===== src/rtl/sync_fifo.sv =====
// Single-clock FIFO with registered write ack / overflow / underflow pulses and combinational status.
// Define SYNC_FIFO_ASSERTIONS_EN to compile the embedded SVA checks.
module sync_fifo #(
    parameter int unsigned FIFO_WIDTH = 16,
    parameter int unsigned FIFO_DEPTH = 8
) (
    input  logic                  clk,
    input  logic                  rst_n,
    input  logic [FIFO_WIDTH-1:0] data_in,
    input  logic                  wr_en,
    input  logic                  rd_en,
    output logic [FIFO_WIDTH-1:0] data_out,
    output logic                  wr_ack,
    output logic                  overflow,
    output logic                  underflow,
    output logic                  full,
    output logic                  empty,
    output logic                  almostfull,
    output logic                  almostempty
);

    localparam int unsigned PtrW = (FIFO_DEPTH > 1) ? $clog2(FIFO_DEPTH) : 1;
    localparam int unsigned CntW = $clog2(FIFO_DEPTH) + 1;

    localparam logic [PtrW-1:0] LastPtr  = PtrW'(FIFO_DEPTH - 1);
    localparam logic [CntW-1:0] DepthCnt = CntW'(FIFO_DEPTH);
    localparam logic [CntW-1:0] AfCnt    = CntW'(FIFO_DEPTH - 1);

    logic [FIFO_WIDTH-1:0] mem [FIFO_DEPTH];

    logic [PtrW-1:0]       wr_ptr_q, wr_ptr_d;
    logic [PtrW-1:0]       rd_ptr_q, rd_ptr_d;
    logic [CntW-1:0]       count_q, count_d;
    logic [FIFO_WIDTH-1:0] data_out_d;
    logic                  wr_accept, rd_accept;
    logic                  wr_ack_d, overflow_d, underflow_d;

    // Explicit wrap compare so non-power-of-two depths work.
    function automatic logic [PtrW-1:0] ptr_inc(input logic [PtrW-1:0] ptr);
        return (ptr == LastPtr) ? '0 : ptr + PtrW'(1);
    endfunction

    always_comb begin
        full        = (count_q == DepthCnt);
        empty       = (count_q == '0);
        almostfull  = (count_q == AfCnt);
        almostempty = (count_q == CntW'(1));
    end

    always_comb begin
        wr_accept   = wr_en && !full;
        rd_accept   = rd_en && !empty;

        wr_ptr_d    = wr_accept ? ptr_inc(wr_ptr_q) : wr_ptr_q;
        rd_ptr_d    = rd_accept ? ptr_inc(rd_ptr_q) : rd_ptr_q;
        data_out_d  = rd_accept ? mem[rd_ptr_q] : data_out;

        wr_ack_d    = wr_accept;
        overflow_d  = wr_en && full;
        underflow_d = rd_en && empty;

        count_d = count_q;
        unique case ({wr_accept, rd_accept})
            2'b10:   count_d = count_q + CntW'(1);
            2'b01:   count_d = count_q - CntW'(1);
            default: count_d = count_q;
        endcase
    end

    always_ff @(posedge clk or negedge rst_n) begin
        if (!rst_n) begin
            wr_ptr_q  <= '0;
            rd_ptr_q  <= '0;
            count_q   <= '0;
            data_out  <= '0;
            wr_ack    <= 1'b0;
            overflow  <= 1'b0;
            underflow <= 1'b0;
        end else begin
            wr_ptr_q  <= wr_ptr_d;
            rd_ptr_q  <= rd_ptr_d;
            count_q   <= count_d;
            data_out  <= data_out_d;
            wr_ack    <= wr_ack_d;
            overflow  <= overflow_d;
            underflow <= underflow_d;
        end
    end

    // Storage is deliberately not reset; count and pointers define validity.
    always_ff @(posedge clk) begin
        if (wr_accept) begin
            mem[wr_ptr_q] <= data_in;
        end
    end

`ifdef SYNC_FIFO_ASSERTIONS_EN
    a_reset_outputs: assert property (@(posedge clk)
        !rst_n |-> (data_out == '0) && !wr_ack && !overflow);

    a_wr_ptr_step: assert property (@(posedge clk) disable iff (!rst_n)
        wr_accept |=> wr_ptr_q == (($past(wr_ptr_q) == LastPtr) ? '0 : $past(wr_ptr_q) + PtrW'(1)));

    a_rd_ptr_step: assert property (@(posedge clk) disable iff (!rst_n)
        rd_accept |=> rd_ptr_q == (($past(rd_ptr_q) == LastPtr) ? '0 : $past(rd_ptr_q) + PtrW'(1)));

    a_wr_ptr_hold: assert property (@(posedge clk) disable iff (!rst_n)
        !wr_accept |=> $stable(wr_ptr_q));

    a_rd_ptr_hold: assert property (@(posedge clk) disable iff (!rst_n)
        !rd_accept |=> $stable(rd_ptr_q));

    a_count_inc: assert property (@(posedge clk) disable iff (!rst_n)
        (wr_accept && !rd_accept) |=> count_q == $past(count_q) + CntW'(1));

    a_count_dec: assert property (@(posedge clk) disable iff (!rst_n)
        (!wr_accept && rd_accept) |=> count_q == $past(count_q) - CntW'(1));

    a_count_same: assert property (@(posedge clk) disable iff (!rst_n)
        (wr_accept == rd_accept) |=> $stable(count_q));

    a_ack_ovf_excl: assert property (@(posedge clk) disable iff (!rst_n)
        !(wr_ack && overflow));

    always_comb begin
        if (rst_n) begin
            a_count_max: assert (count_q <= DepthCnt);
            a_full:      assert (full == (count_q == DepthCnt));
            a_empty:     assert (empty == (count_q == '0));
            a_afull:     assert (almostfull == (count_q == AfCnt));
            a_aempty:    assert (almostempty == (count_q == CntW'(1)));
            a_full_empty: assert (!(full && empty));
        end
    end
`endif

endmodule


===== config.mk =====
export PLATFORM = ihp-sg13g2
export DESIGN_NAME = sync_fifo
export DESIGN_NICKNAME = d
export VERILOG_FILES = /design/src/rtl/sync_fifo.sv
export SDC_FILE = /design/constraint.sdc
export NUM_CORES = 1
export LEC_CHECK = 0
export BUFFER_PORTS_ARGS = -buffer_cell sg13g2_buf_2
export CAP_MARGIN = 20
export CORE_ASPECT_RATIO = 1.4
export CORE_MARGIN = 18
export CORE_UTILIZATION = 55
export DETAILED_ROUTE_END_ITERATION = 10
export PLACE_DENSITY = 0.76
export SLEW_MARGIN = 20
export SYNTH_ARGS = -nofsm -noshare
export SYNTH_HDL_FRONTEND = slang
export SYNTH_SLANG_ARGS = --single-unit
export TNS_END_PERCENT = 50

===== constraint.sdc =====
create_clock -name clk -period 1.6 [get_ports clk]
set_input_delay 0.08 -clock clk [delete_from_list [all_inputs] [get_ports clk]]
set_output_delay 0.08 -clock clk [all_outputs]
set_load 0.02 [all_outputs]

# Word level (Yosys, flattened, before mapping)

Memory sizes are Yosys's and may differ from the RTL's. A register that Yosys moved wholly into a read port is not among the register bits.
Cells that the tools add are included.

Register bits: 13
Input port bits: 20
Bits in read-only memories: 0
Memories: 1
Logic and storage cells: 32
Bits in latches: 0
Memory bits (writable): 128

Memory list:

| memory | depth | bits a word | read ports | clocked after memory_dff | wr ports | RTL line | text |
|---|---|---|---|---|---|---|---|
| mem    | 8     | 16          | 1          | 1                        | 1        | 29       | `logic [FIFO_WIDTH-1:0] mem [FIFO_DEPTH];` |

$add $sub $neg: 4
Multipliers: 0
Bitwise logic cells: 0
Eq/ne operators: 7
Div/mod/pow operators: 0
Reductions and logical operators: 9
Muxes and demuxes: 5
Order comparisons: 0
Shift operators: 0

Operators with widths:

| operator              | number |
|---|---|
| $pmux W4 S2           | 1 |
| $add A3 B1 Y3 const B | 2 |
| $eq A3 B3 Y1 const B  | 2 |
| $mux W3               | 2 |
| $add A4 B1 Y4 const B | 1 |
| $eq A4 B1 Y1 const B  | 1 |
| $eq A4 B3 Y1 const B  | 1 |
| $eq A4 B4 Y1 const B  | 1 |
| $logic_and A1 B1 Y1   | 4 |
| $logic_not A4 Y1      | 1 |
| $sub A4 B1 Y4 const B | 1 |
| $logic_not A1 Y1      | 3 |
| $eq A2 B1 Y1 const B  | 1 |
| $eq A2 B2 Y1 const B  | 1 |
| $mux W1               | 2 |
| $reduce_bool A2 Y1    | 1 |

# Longest topological paths before layout

Gate-level depths: netlist of the first run.

Word-level depth: 5
Depth in mapped cells: 9
Gate-level depth less buffers: 5

# Worst setup path after synthesis of the first run

Ideal clock, no wire load.

Path kind: flip-flop to flip-flop
From: register count_q[1]
To: register data_out[13], read port of mem
Stages on the path, launching flop included: 8
Library setup time: 0.127 ns
Path buffers: 3
Slack: 0.336 ns
Data required time: 1.473 ns
Arrival time: 1.137 ns
Path through: dfrbpq_1 buf_16 nor4_1 nand2b_1 buf_8 buf_8 nand2_1 o21ai_1

Longest elaborated chain between the ends: 3

RTL lines:

| what                     | RTL line | text |
|---|---|---|
| start: declaration       | 33       | `logic [CntW-1:0] count_q, count_d;` |
| start signal: assignment | 82       | `count_q <= count_d;` |
| $logic_not A4 Y1         | 45       | `empty = (count_q == '0);` |
| via empty                | 17       | `output logic empty,` |
| $logic_not A1 Y1         | 52       | `rd_accept = rd_en && !empty;` |
| $logic_and A1 B1 Y1      | 52       |  |
| end: declaration         | 12       | `output logic [FIFO_WIDTH-1:0] data_out,` |

The timed path passes the listed nets, and every way through them passes these cells.
A chain may end at the register's enable or synchronous reset.

# Worst setup path after layout of the first run

From: register count_q[3]
To: memory mem[0][2]

Longest elaborated chain between the ends: 5

RTL lines:

| what                          | RTL line | text |
|---|---|---|
| $eq A4 B4 Y1                  | 44       | `full = (count_q == DepthCnt);` |
| $logic_not A1 Y1              | 51       | `wr_accept = wr_en && !full;` |
| $logic_and A1 B1 Y1           | 51       |  |
| $mux W1                       | 92       | `if (wr_accept) begin` |
| $mux W1 (implied by the code) | 93       | `mem[wr_ptr_q] <= data_in;` |
| end: declaration              | 29       |  |

No other way between the ends.

==> results of run 1 <==
cell type report:
cell class	count	area share, %
timing repair buffer	134	7.68
sequential	157	46.8
clock buffer	49	9.15
multi-input combinational	359	30.3
inverter	8	0.364
clock inverter	3	0.0993
tie	128	5.65
logic make-up after synthesis:
family / count (synthesis)
compound gates: 88
xor+xnor: 8
buf+inv: 72
flops: 157
mux: 145
other cells: 1
simple gates: 118
layout by cell type (no fill, tap or decap), drive strengths merged:
cell,Yosys,layout
nand3,6,6
tiehi,1,128
and4,1,1
nor2,3,3
nand4,5,5
nand2,19,19
dlygate4sd3,0,19
mux2,129,129
nand3b,1,1
a21oi,3,3
nor2b,4,4
or2,3,3
buf,64,164
and2,2,2
dfrbpq,157,157
xnor2,8,8
nand2b,67,67
o21ai,84,84
mux4,16,16
nor3,2,2
inv,8,11
nor4,5,5
a22oi,1,1
state kept, by name, summed over array words and instances, names as in the netlist:
signal / cells
mem: 128
count_q: 4
rd_ptr_q: 3
underflow: 1
overflow: 1
data_out: 16
wr_ptr_q: 3
wr_ack: 1
worst reg2reg max path, delay by kind of cell (launching register included):
kind | cells | stage delay, ps
AO/OA/AOI/OAI | 1 | 80
buffers and inverters | 3 | 500
flip-flops | 1 | 240
AND/OR/NAND/NOR | 2 | 260
multiplexers | 1 | 220
stage by stage:
step / total power, mW / cells
floorplan: 12.3 / 716
global placement: 13.0 / 767
detailed placement: 13.2 / 767
CTS: 17.6 / 838
global route: 18.3 / 838
finish: 17.5 / 838
what timing repair did:
item | in CTS | in global routing
hold endpoints to repair | 129 | 0
endpoints found under the setup margin | 0 | 0
hold buffers | 19 | 0
power breakdown:
group	internal, mW	switching [mW]
clock	2.97	1.30
combinational	2.54	1.98
sequential	7.97	0.750
routing by layer:
metal / GRT usage [%] / wire [um] / vias to the layer above
Metal2: 23.5 / 13300 / 2230
Metal1: - / - / 2559
Metal3: 12.2 / 9210 / 129
Metal5: 0 / 0 / -
Metal4: 0.0366 / 648 / 0
Yosys cell counts:
master / n / area share [%]
tiehi: 1 / 0.053
nor3_1: 2 / 0.13
buf_16: 6 / 2.0
or2_2: 1 / 0.079
nand2b_2: 1 / 0.11
nor2_1: 3 / 0.16
buf_8: 14 / 2.4
buf_1: 26 / 1.4
inv_8: 1 / 0.13
mux2_1: 119 / 16
and4_1: 1 / 0.11
nand4_1: 5 / 0.40
inv_2: 2 / 0.11
mux4_1: 16 / 4.4
a22oi_1: 1 / 0.079
nand3b_1: 1 / 0.093
buf_4: 5 / 0.53
nand2b_1: 66 / 4.4
inv_1: 5 / 0.20
xnor2_1: 8 / 0.85
buf_2: 13 / 0.86
nand2_1: 19 / 1.0
nand3_1: 6 / 0.40
nor4_1: 2 / 0.16
mux2_2: 10 / 1.5
o21ai_1: 84 / 5.6
and2_1: 2 / 0.13
nor4_2: 3 / 0.48
a21oi_1: 3 / 0.20
nor2b_1: 4 / 0.26
or2_1: 2 / 0.13
dfrbpq_1: 157 / 56
worst min-delay path by stage:
stage	depth (start not counted)	slack (ps)	endpoint	from
after floorplan	0	180	count_q[0]	rst_n
after global placement	2	270	data_out[3]	data_out[3]
after detailed placement	2	280	data_out[2]	data_out[2]
after CTS	2	270	data_out[1]	rst_n
after global routing	2	280	data_out[1]	rst_n
final	2	280	data_out[12]	data_out[12]
==> impl_metrics.json, run 1 <==
{
  "status": "finished, violations left",
  "violations": "fanout limit",
  "setup_violations": 0,
  "dp_hpwl_um": 17000,
  "rsz0062_at_grt": "false",
  "max_freq_mhz": 706,
  "reg2regPathDepth": 7,
  "die_y_um": 223,
  "cp_common_cell": "buf_1",
  "hold_slack_ps": 282,
  "syn_to_final_growth_pct": 19.8,
  "cts_tree": "done",
  "tapCellCount": 0,
  "drive_gt1_share_pct": 14.1,
  "start_util_pct": 55.7,
  "hold_class": "flop to flop",
  "cts_num_sinks": 157,
  "firstDrtPassIters": 4,
  "n_fill_cell": 1102,
  "ys_seq_elements": 157,
  "path_class": "flop to flop",
  "io_buffers": 42,
  "drv_fanout": 1,
  "worstReg2RegEnd": "mem[0][2]",
  "seq_area_frac_synth_pct": 56.0,
  "clk_pin_slew_ps": 30,
  "placed_area_sq_mm": 0.0146,
  "ys_types": 32,
  "synthXorXnorAreaFrac_pct": 0.846,
  "drc_errors": 0,
  "rrSetupSlack_ps": 180,
  "crit_buf_inv": 3,
  "row_count": 49,
  "cts-root-buf": "buf_8",
  "worstSetupStartpoint": "count_q[3]",
  "timing.final.crit_share_pct": 88.5,
  "hold_viol": 0,
  "synth-simple-area-share_pct": 8.00,
  "cp.depth": 7,
  "worstSetupEndpointType": "flop",
  "multiInputGateArea_sq_mm": 0.00498,
  "gp_congestion": 0.462,
  "p_leak_nw": 643,
  "cts-buffers-inserted": 49,
  "synthMuxAreaShare_pct": 21.6,
  "regArea_sq_mm": 0.00769,
  "finalMaxSlewViolations": 0,
  "n_antenna_cell": 0,
  "synth_comb_area_leader": "multiplexers",
  "synth_area_per_cell_sq_um": 23.3,
  "grt_max_degree": 17,
  "crit_path_start_kind": "flop",
  "fin_skew_ps": 15.2,
  "setup_tns_ps": 0,
  "grt_first_pass_wirelength_um": 36300,
  "postCtsSetupBuffers": 0,
  "via_per_inst": 5.87,
  "cap_viol_max_count": 0,
  "drt_iter0_drc": 215,
  "crit_arrival_ps": 1660,
  "slowest_stage": "buf_1",
  "overflow": 0,
  "crit_path_max_incr_delay_ps": 270,
  "finish.utilization_pct": 66.8,
  "grt_antenna_before_repair": 0,
  "track_usage_pct": 8.59,
  "cp.required_ps": 1850,
  "grt_pass1_vias": 5124,
  "synth_cells": 589,
  "timing.rr.start": "count_q[3]",
  "cp_max_fo": 8,
  "cts_repair_resize_count": 0,
  "dp_slack_ps": 195,
  "endpoint": "mem[0][2]",
  "yosys_warnings": 1,
  "core_area_sq_mm": 0.0246,
  "vdd_drop_max_mv": 14.3,
  "ant_nets": 0,
  "clockBufferDepth": 3,
  "cp_top_family": "buffers and inverters",
  "worst_slack_ps": 183,
  "io_pins": 43,
  "crit_chain": "nand2b_2 -> o21ai_1 -> buf_4 -> buf_1 -> nor4_2 -> buf_1 -> mux2_1",
  "vias": 4918,
  "wl_um": 23200,
  "max_slew_margin_pct": 82.9,
  "routedWlPerCell_um": 27.7,
  "fp.dieW_um": 169,
  "final_area_sq_mm": 0.0164,
  "power_per_cell_area_mw_per_mm2": 1070,
  "synth_area_sq_mm": 0.0137,
  "cts.htree.levels": 5,
  "clock_latency_ps": 370,
  "die-area_sq_mm": 0.0378,
  "min_period_ps": 1420,
  "nNetsFinal": 857,
  "worstMarginPinSlew_ps": 428,
  "synth_compound_area_share_pct": 5.83
}
No activity file was read; power rests on OpenSTA's default activity.
==> run 2, diff against run 1 <==
CORE_UTILIZATION = 54   (was 55)
PLACE_DENSITY = unset   (was 0.76)
PLACE_DENSITY_LB_ADDON = 0.1   (was unset)
clock period = 1.3 ns   (was 1.6 ns; I/O delays follow)
==> run 2 against run 1 <==
The run ends with hold timing, fanout limit, setup timing unresolved; largest cell class unchanged; utilization increased by 1.3 points; sequential power increased by 23%; largest power group unchanged; critical path type unchanged; hold slack got worse by 320 ps; clock skew decreased by 11 ps; sequential share of layout area decreased by 1.4 points; clock power increased by 23%; power increased by 25%.
==> impl_metrics.json, run 2 (synthesis results as in run 1) <==
{
  "status": "finished, violations left",
  "violations": "hold timing, fanout limit, setup timing",
  "fin_skew_ps": 4.37,
  "crit_path_max_incr_delay_ps": 200,
  "rrSetupSlack_ps": -20,
  "hold_viol": 8,
  "track_usage_pct": 8.24,
  "setup_violations": 11,
  "p_seq_share_pct": 48.8,
  "p_leak_nw": 645,
  "io_pins": 43,
  "largest_reg_flops": 128,
  "wl_metal2_um": 13300,
  "dp_hpwl_um": 16600,
  "p_int_mw": 16.9,
  "wl_metal4_um": 312,
  "fin_cells": 846,
  "fp.dieW_um": 171,
  "hold_buffers": 18,
  "rsz0062_at_grt": "true",
  "start_util_pct": 55.1,
  "clock_latency_ps": 360,
  "drive_gt1_share_pct": 18.9,
  "min_period_ps": 1320,
  "worstReg2RegEnd": "mem[2][9]",
  "clk_pin_slew_ps": 30,
  "mostFrequentLayoutCells": "156 x dfrbpq_1, 128 x tiehi, 119 x mux2_1, 84 x o21ai_1, 65 x nand2b_1",
  "die_y_um": 225,
  "reg2regPathDepth": 8,
  "wl_um": 23100,
  "max_freq_mhz": 756,
  "clkPwrFrac_pct": 24.0,
  "n_antenna_cell": 0,
  "ant_nets": 0,
  "final_common_cell": "dfrbpq_1",
  "placed_area_sq_mm": 0.0148,
  "crit_buf_inv": 4,
  "clockBufferDepth": 3,
  "regMostFlops": "mem",
  "worstSetupEndpointType": "flop",
  "cts-buffers-inserted": 49,
  "via_per_inst": 5.66,
  "grt_max_degree": 17,
  "hold_class": "primary input to flop",
  "gp_congestion": 0.459,
  "p_switching_mw": 4.99,
  "wl_metal3_um": 9500,
  "crit_path_start_kind": "flop",
  "vias": 4791,
  "reg_top3": "mem x128, data_out x16, count_q x4",
  "worstSetupStartpoint": "count_q[2]",
  "crit_chain": "nand2b_2 -> o21ai_1 -> buf_8 -> buf_1 -> nor4_2 -> buf_2 -> buf_8 -> mux2_1",
  "dp_slack_ps": -59.6,
  "worstMarginPinSlew_ps": 288,
  "cp_max_fo": 7,
  "grt_first_pass_wirelength_um": 35700,
  "path_class": "flop to flop",
  "cap_viol_max_count": 0,
  "grt_antenna_before_repair": 0,
  "drv_fanout": 1,
  "cts.htree.levels": 5,
  "routedWlPerCell_um": 27.3,
  "power_mw": 21.9,
  "vdd_drop_max_mv": 14.4,
  "place_inst": 765,
  "switching_share_pct": 22.8,
  "worst_slack_ps": -23.4,
  "power_per_cell_area_mw_per_mm2": 1290,
  "max_slew_margin_pct": 88.5,
  "final_area_sq_mm": 0.0170,
  "drt_iter0_drc": 236,
  "row_count": 49,
  "drc_errors": 0,
  "cp_top_family": "buffers and inverters",
  "syn_to_final_growth_pct": 23.6,
  "grt_pass1_vias": 5113,
  "timing.final.crit_share_pct": 102,
  "core_area_sq_mm": 0.0249,
  "finish.utilization_pct": 68.1,
  "cts-root-buf": "buf_8",
  "pwr-share-comb_pct": 27.2,
  "hold_slack_ps": -33.2,
  "cts_tree": "done",
  "cp.depth": 8,
  "cts_num_sinks": 157,
  "cp_common_cell": "buf_8",
  "io_buffers": 42,
  "timing.rr.start": "count_q[2]",
  "overflow": 0,
  "finalMaxSlewViolations": 0,
  "slowest_stage": "dfrbpq_2",
  "cp.required_ps": 1540,
  "die-area_sq_mm": 0.0383,
  "firstDrtPassIters": 5,
  "endpoint": "mem[2][9]",
  "crit_arrival_ps": 1570,
  "tapCellCount": 0,
  "nNetsFinal": 865
}
run 2: cell types whose count changed in the layout (fill, tap and decap cells not counted), moves of 3 or more:
| cell | change |
|---|---|
| buf_16 | +3 |
| buf_4 | +6 |
| buf_1 | -30 |
| buf_8 | +16 |
| buf_2 | +14 |
run 2: how the worst min path moves through the flow:
stage          depth (start not counted)  slack, ps       start         end
2_1_floorplan                          0        160       rst_n  count_q[0]
3_3_place_gp                           2        270       rd_en   underflow
3_5_place_dp                           2        270       rd_en   underflow
4_1_cts                                2        -50  data_in[6]   mem[3][6]
5_1_grt                                2        -50  data_in[6]   mem[7][6]
6_report                               2        -30  data_in[6]   mem[3][6]
run 2: timing repair:
| action | CTS | global route |
|---|---|---|
| endpoints found under the setup margin | 82 | 116 |
| resized for setup | 18 | 28 |
| setup buffers | 3 | 9 |
| hold endpoints to repair | 131 | 8 |
| pin swaps | 2 | 3 |
run 2: power groups by stage:
stage          clock network, mW  logic (mW)  registers (mW)
2_1_floorplan                  0        4.65            10.5
3_3_place_gp                   0        5.50            10.7
3_5_place_dp                   0        5.66            10.8
4_1_cts                     5.29        5.81            10.7
5_1_grt                     5.51        6.46            10.9
6_report                    5.25        5.96            10.7
run 2: final cells by class:
cell class	count	area (sq um)
Fill cell	1090	7940
Clock buffer	49	1500
Inverter	8	59.9
Clock inverter	3	16.3
Timing Repair Buffer	142	1760
Multi-Input combinational cell	359	5000
Tie cell	128	929
Sequential cell	157	7690
run 2: metrics by stage:
stage	setup TNS (ps)	hold slack [ps]
CTS	-20.6	-46.4
detailed placement	-1300	272
floorplan	0	162
global route	-2570	-45.4
global placement	-345	266
finish	-148	-33.2
run 2: worst reg2reg max path: cells and delay by family, from the launching register on:
family,cells,stage delay [ps]
flip-flops,1,200
multiplexers,1,160
AND/OR/NAND/NOR,2,270
buffers and inverters,4,470
AO/OA/AOI/OAI,1,100
run 2: layer usage:
metal / GRT usage (%) / vias up / share of wire (%)
Metal1: - / 2581 / -
Metal3: 12.4 / 63 / 41
Metal4: 0.0576 / 0 / 1.4
Metal2: 21.4 / 2147 / 58
Metal5: 0 / - / 0
==> run 3, diff against run 2 <==
--- a/config.mk
+++ b/config.mk
@@ -9,8 +9,8 @@
 export CAP_MARGIN = 20
 export CORE_ASPECT_RATIO = 1.4
-export CORE_MARGIN = 18
 export CORE_UTILIZATION = 54
 export DETAILED_ROUTE_END_ITERATION = 10
 export PLACE_DENSITY_LB_ADDON = 0.1
+export RECOVER_POWER = 25
 export SLEW_MARGIN = 20
 export SYNTH_ARGS = -nofsm -noshare
==> constraint.sdc (replaced) <==
create_clock -name clk -period 1.3 [get_ports clk]
set_input_delay 0.065 -clock clk [delete_from_list [all_inputs] [get_ports clk]]
set_output_delay 0.065 -clock clk [all_outputs]
set_load 0.01 [all_outputs]
==> run 3 against run 2 <==
The flow finishes with violations (fanout limit); worst setup slack gained 72 ps; clock power is essentially flat; sequential cell count is the same.
==> impl_metrics.json, run 3 (synthesis results as in run 1) <==
{
  "status": "finished, violations left",
  "violations": "fanout limit",
  "cts_tree": "done",
  "gp_congestion": 0.462,
  "tapCellCount": 0,
  "grt_util_metal2_pct": 21.3,
  "io_buffers": 42,
  "drt_iter0_drc": 212,
  "track_usage_pct": 8.43,
  "grt_first_pass_wirelength_um": 36200,
  "clockBufferDepth": 3,
  "final_common_cell": "dfrbpq_1",
  "routedWlPerCell_um": 27.4,
  "worstSetupEndpointType": "flop",
  "vias": 4875,
  "grt_antenna_before_repair": 0,
  "max_slew_margin_pct": 89.1,
  "place_inst": 768,
  "die-area_sq_mm": 0.0380,
  "fin_skew_ps": 6.13,
  "start_util_pct": 55.1,
  "clock_latency_ps": 370,
  "ant_nets": 0,
  "wl_um": 23100,
  "cp.required_ps": 1550,
  "die_y_um": 224,
  "core_area_sq_mm": 0.0249,
  "grt-busiest-layer": "Metal2",
  "rsz0062_at_grt": "true",
  "cp_max_fo": 8,
  "n_antenna_cell": 0,
  "overflow": 0,
  "drive_gt1_share_pct": 15.5,
  "wl_metal2_um": 13000,
  "wl_metal4_um": 232,
  "dp_hpwl_um": 16700,
  "crit_arrival_ps": 1500,
  "use_metal4_pct": 0,
  "clk_pin_slew_ps": 30,
  "use_metal3_pct": 13.2,
  "wl_metal3_um": 9950,
  "grt_pass1_vias": 5205,
  "crit_path_start_kind": "flop",
  "cts.htree.levels": 5,
  "min_period_ps": 1250,
  "drv_fanout": 1,
  "path_class": "flop to flop",
  "regMostFlops": "mem",
  "setup_violations": 0,
  "hold_class": "flop to flop",
  "vdd_drop_max_mv": 22.8,
  "firstDrtPassIters": 4,
  "largest_reg_flops": 128,
  "setup_tns_ps": 0,
  "reg_top3": "mem x128, data_out x16, count_q x4",
  "power_mw": 21.6,
  "nNetsFinal": 865,
  "mostFrequentLayoutCells": "156 x dfrbpq_1, 128 x tiehi, 119 x mux2_1, 84 x o21ai_1, 66 x nand2b_1",
  "via_per_inst": 5.76,
  "io_pins": 43,
  "worstMarginPinSlew_ps": 273,
  "cts-buffers-inserted": 49,
  "cts_num_sinks": 157,
  "hold_viol": 0,
  "fp.dieW_um": 170,
  "finalMaxSlewViolations": 0,
  "max_freq_mhz": 799,
  "p_leak_nw": 643,
  "syn_to_final_growth_pct": 21.7,
  "cts-root-buf": "buf_8",
  "drc_errors": 0,
  "fin_cells": 846,
  "cap_viol_max_count": 0,
  "timing.final.crit_share_pct": 96.3,
  "row_count": 49,
  "power_per_cell_area_mw_per_mm2": 1300,
  "grt_max_degree": 17
}
-- run 3: changes by cell type in the layout (fill, tap and decap cells not counted), sizes merged --
cell,delta
dlygate4sd3,+1
buf,-1
-- run 3: worst paths after layout --
path	from	end	slack, ps	cells past startpoint
min in group asynchronous	rst_n	overflow	430	2
max reg2reg	count_q[0]	mem[6][15]	50	8
max in group asynchronous	rst_n	data_out[14]	550	3
min reg2reg	data_out[13]	data_out[13]	280	2
min	data_out[13]	data_out[13]	280	2
max	count_q[0]	mem[6][15]	50	8
-- run 3: per-stage QoR --
step                util (%)  area (sq um)  hold WS, ps  setup slack, ps
global route            67.1         16700          278            -24.6
detailed placement      59.3         14800          268             7.38
floorplan                  -         14600          162              133
finish                  67.1         16700          279             48.4
CTS                     66.6         16600          266             5.60
global placement        59.3         14800          272             34.9
-- run 3: area by class of cell --
cell class / count / area, sq um
tie: 128 / 929
clock inverter: 3 / 16.3
timing repair buffer: 142 / 1520
inverter: 8 / 59.9
multi-input combinational: 359 / 4980
sequential: 157 / 7690
clock buffer: 49 / 1500
fill: 1140 / 8190
-- run 3: critical path, cell delays in order (launching register included) --
cell,delay (ps)
dfrbpq_1,170
or2_2,140
o21ai_1,150
buf_8,130
inv_8,30
nand4_1,50
buf_2,110
buf_4,150
mux2_2,190
-- run 3: metal layers --
layer | vias to the layer above | part of all wire, %
Metal4 | 0 | 1.0
Metal1 | 2579 | -
Metal2 | 2245 | 56
Metal5 | - | 0
Metal3 | 51 | 43
-- run 3: report_power, final --
part	internal [mW]	total (mW)	switching [mW]
clock	3.65	5.25	1.60
sequential	9.82	10.7	0.859
combinational	3.27	5.71	2.44
-- run 3: repair_timing --
action | 4_1_cts | 5_1_grt
resized for setup | 1 | 18
hold buffers | 19 | 0
endpoints found under the hold margin | 136 | 0
setup buffers | 0 | 7
gates cloned | 0 | 0
setup endpoints to repair | 5 | 104
pin swaps | 0 | 2
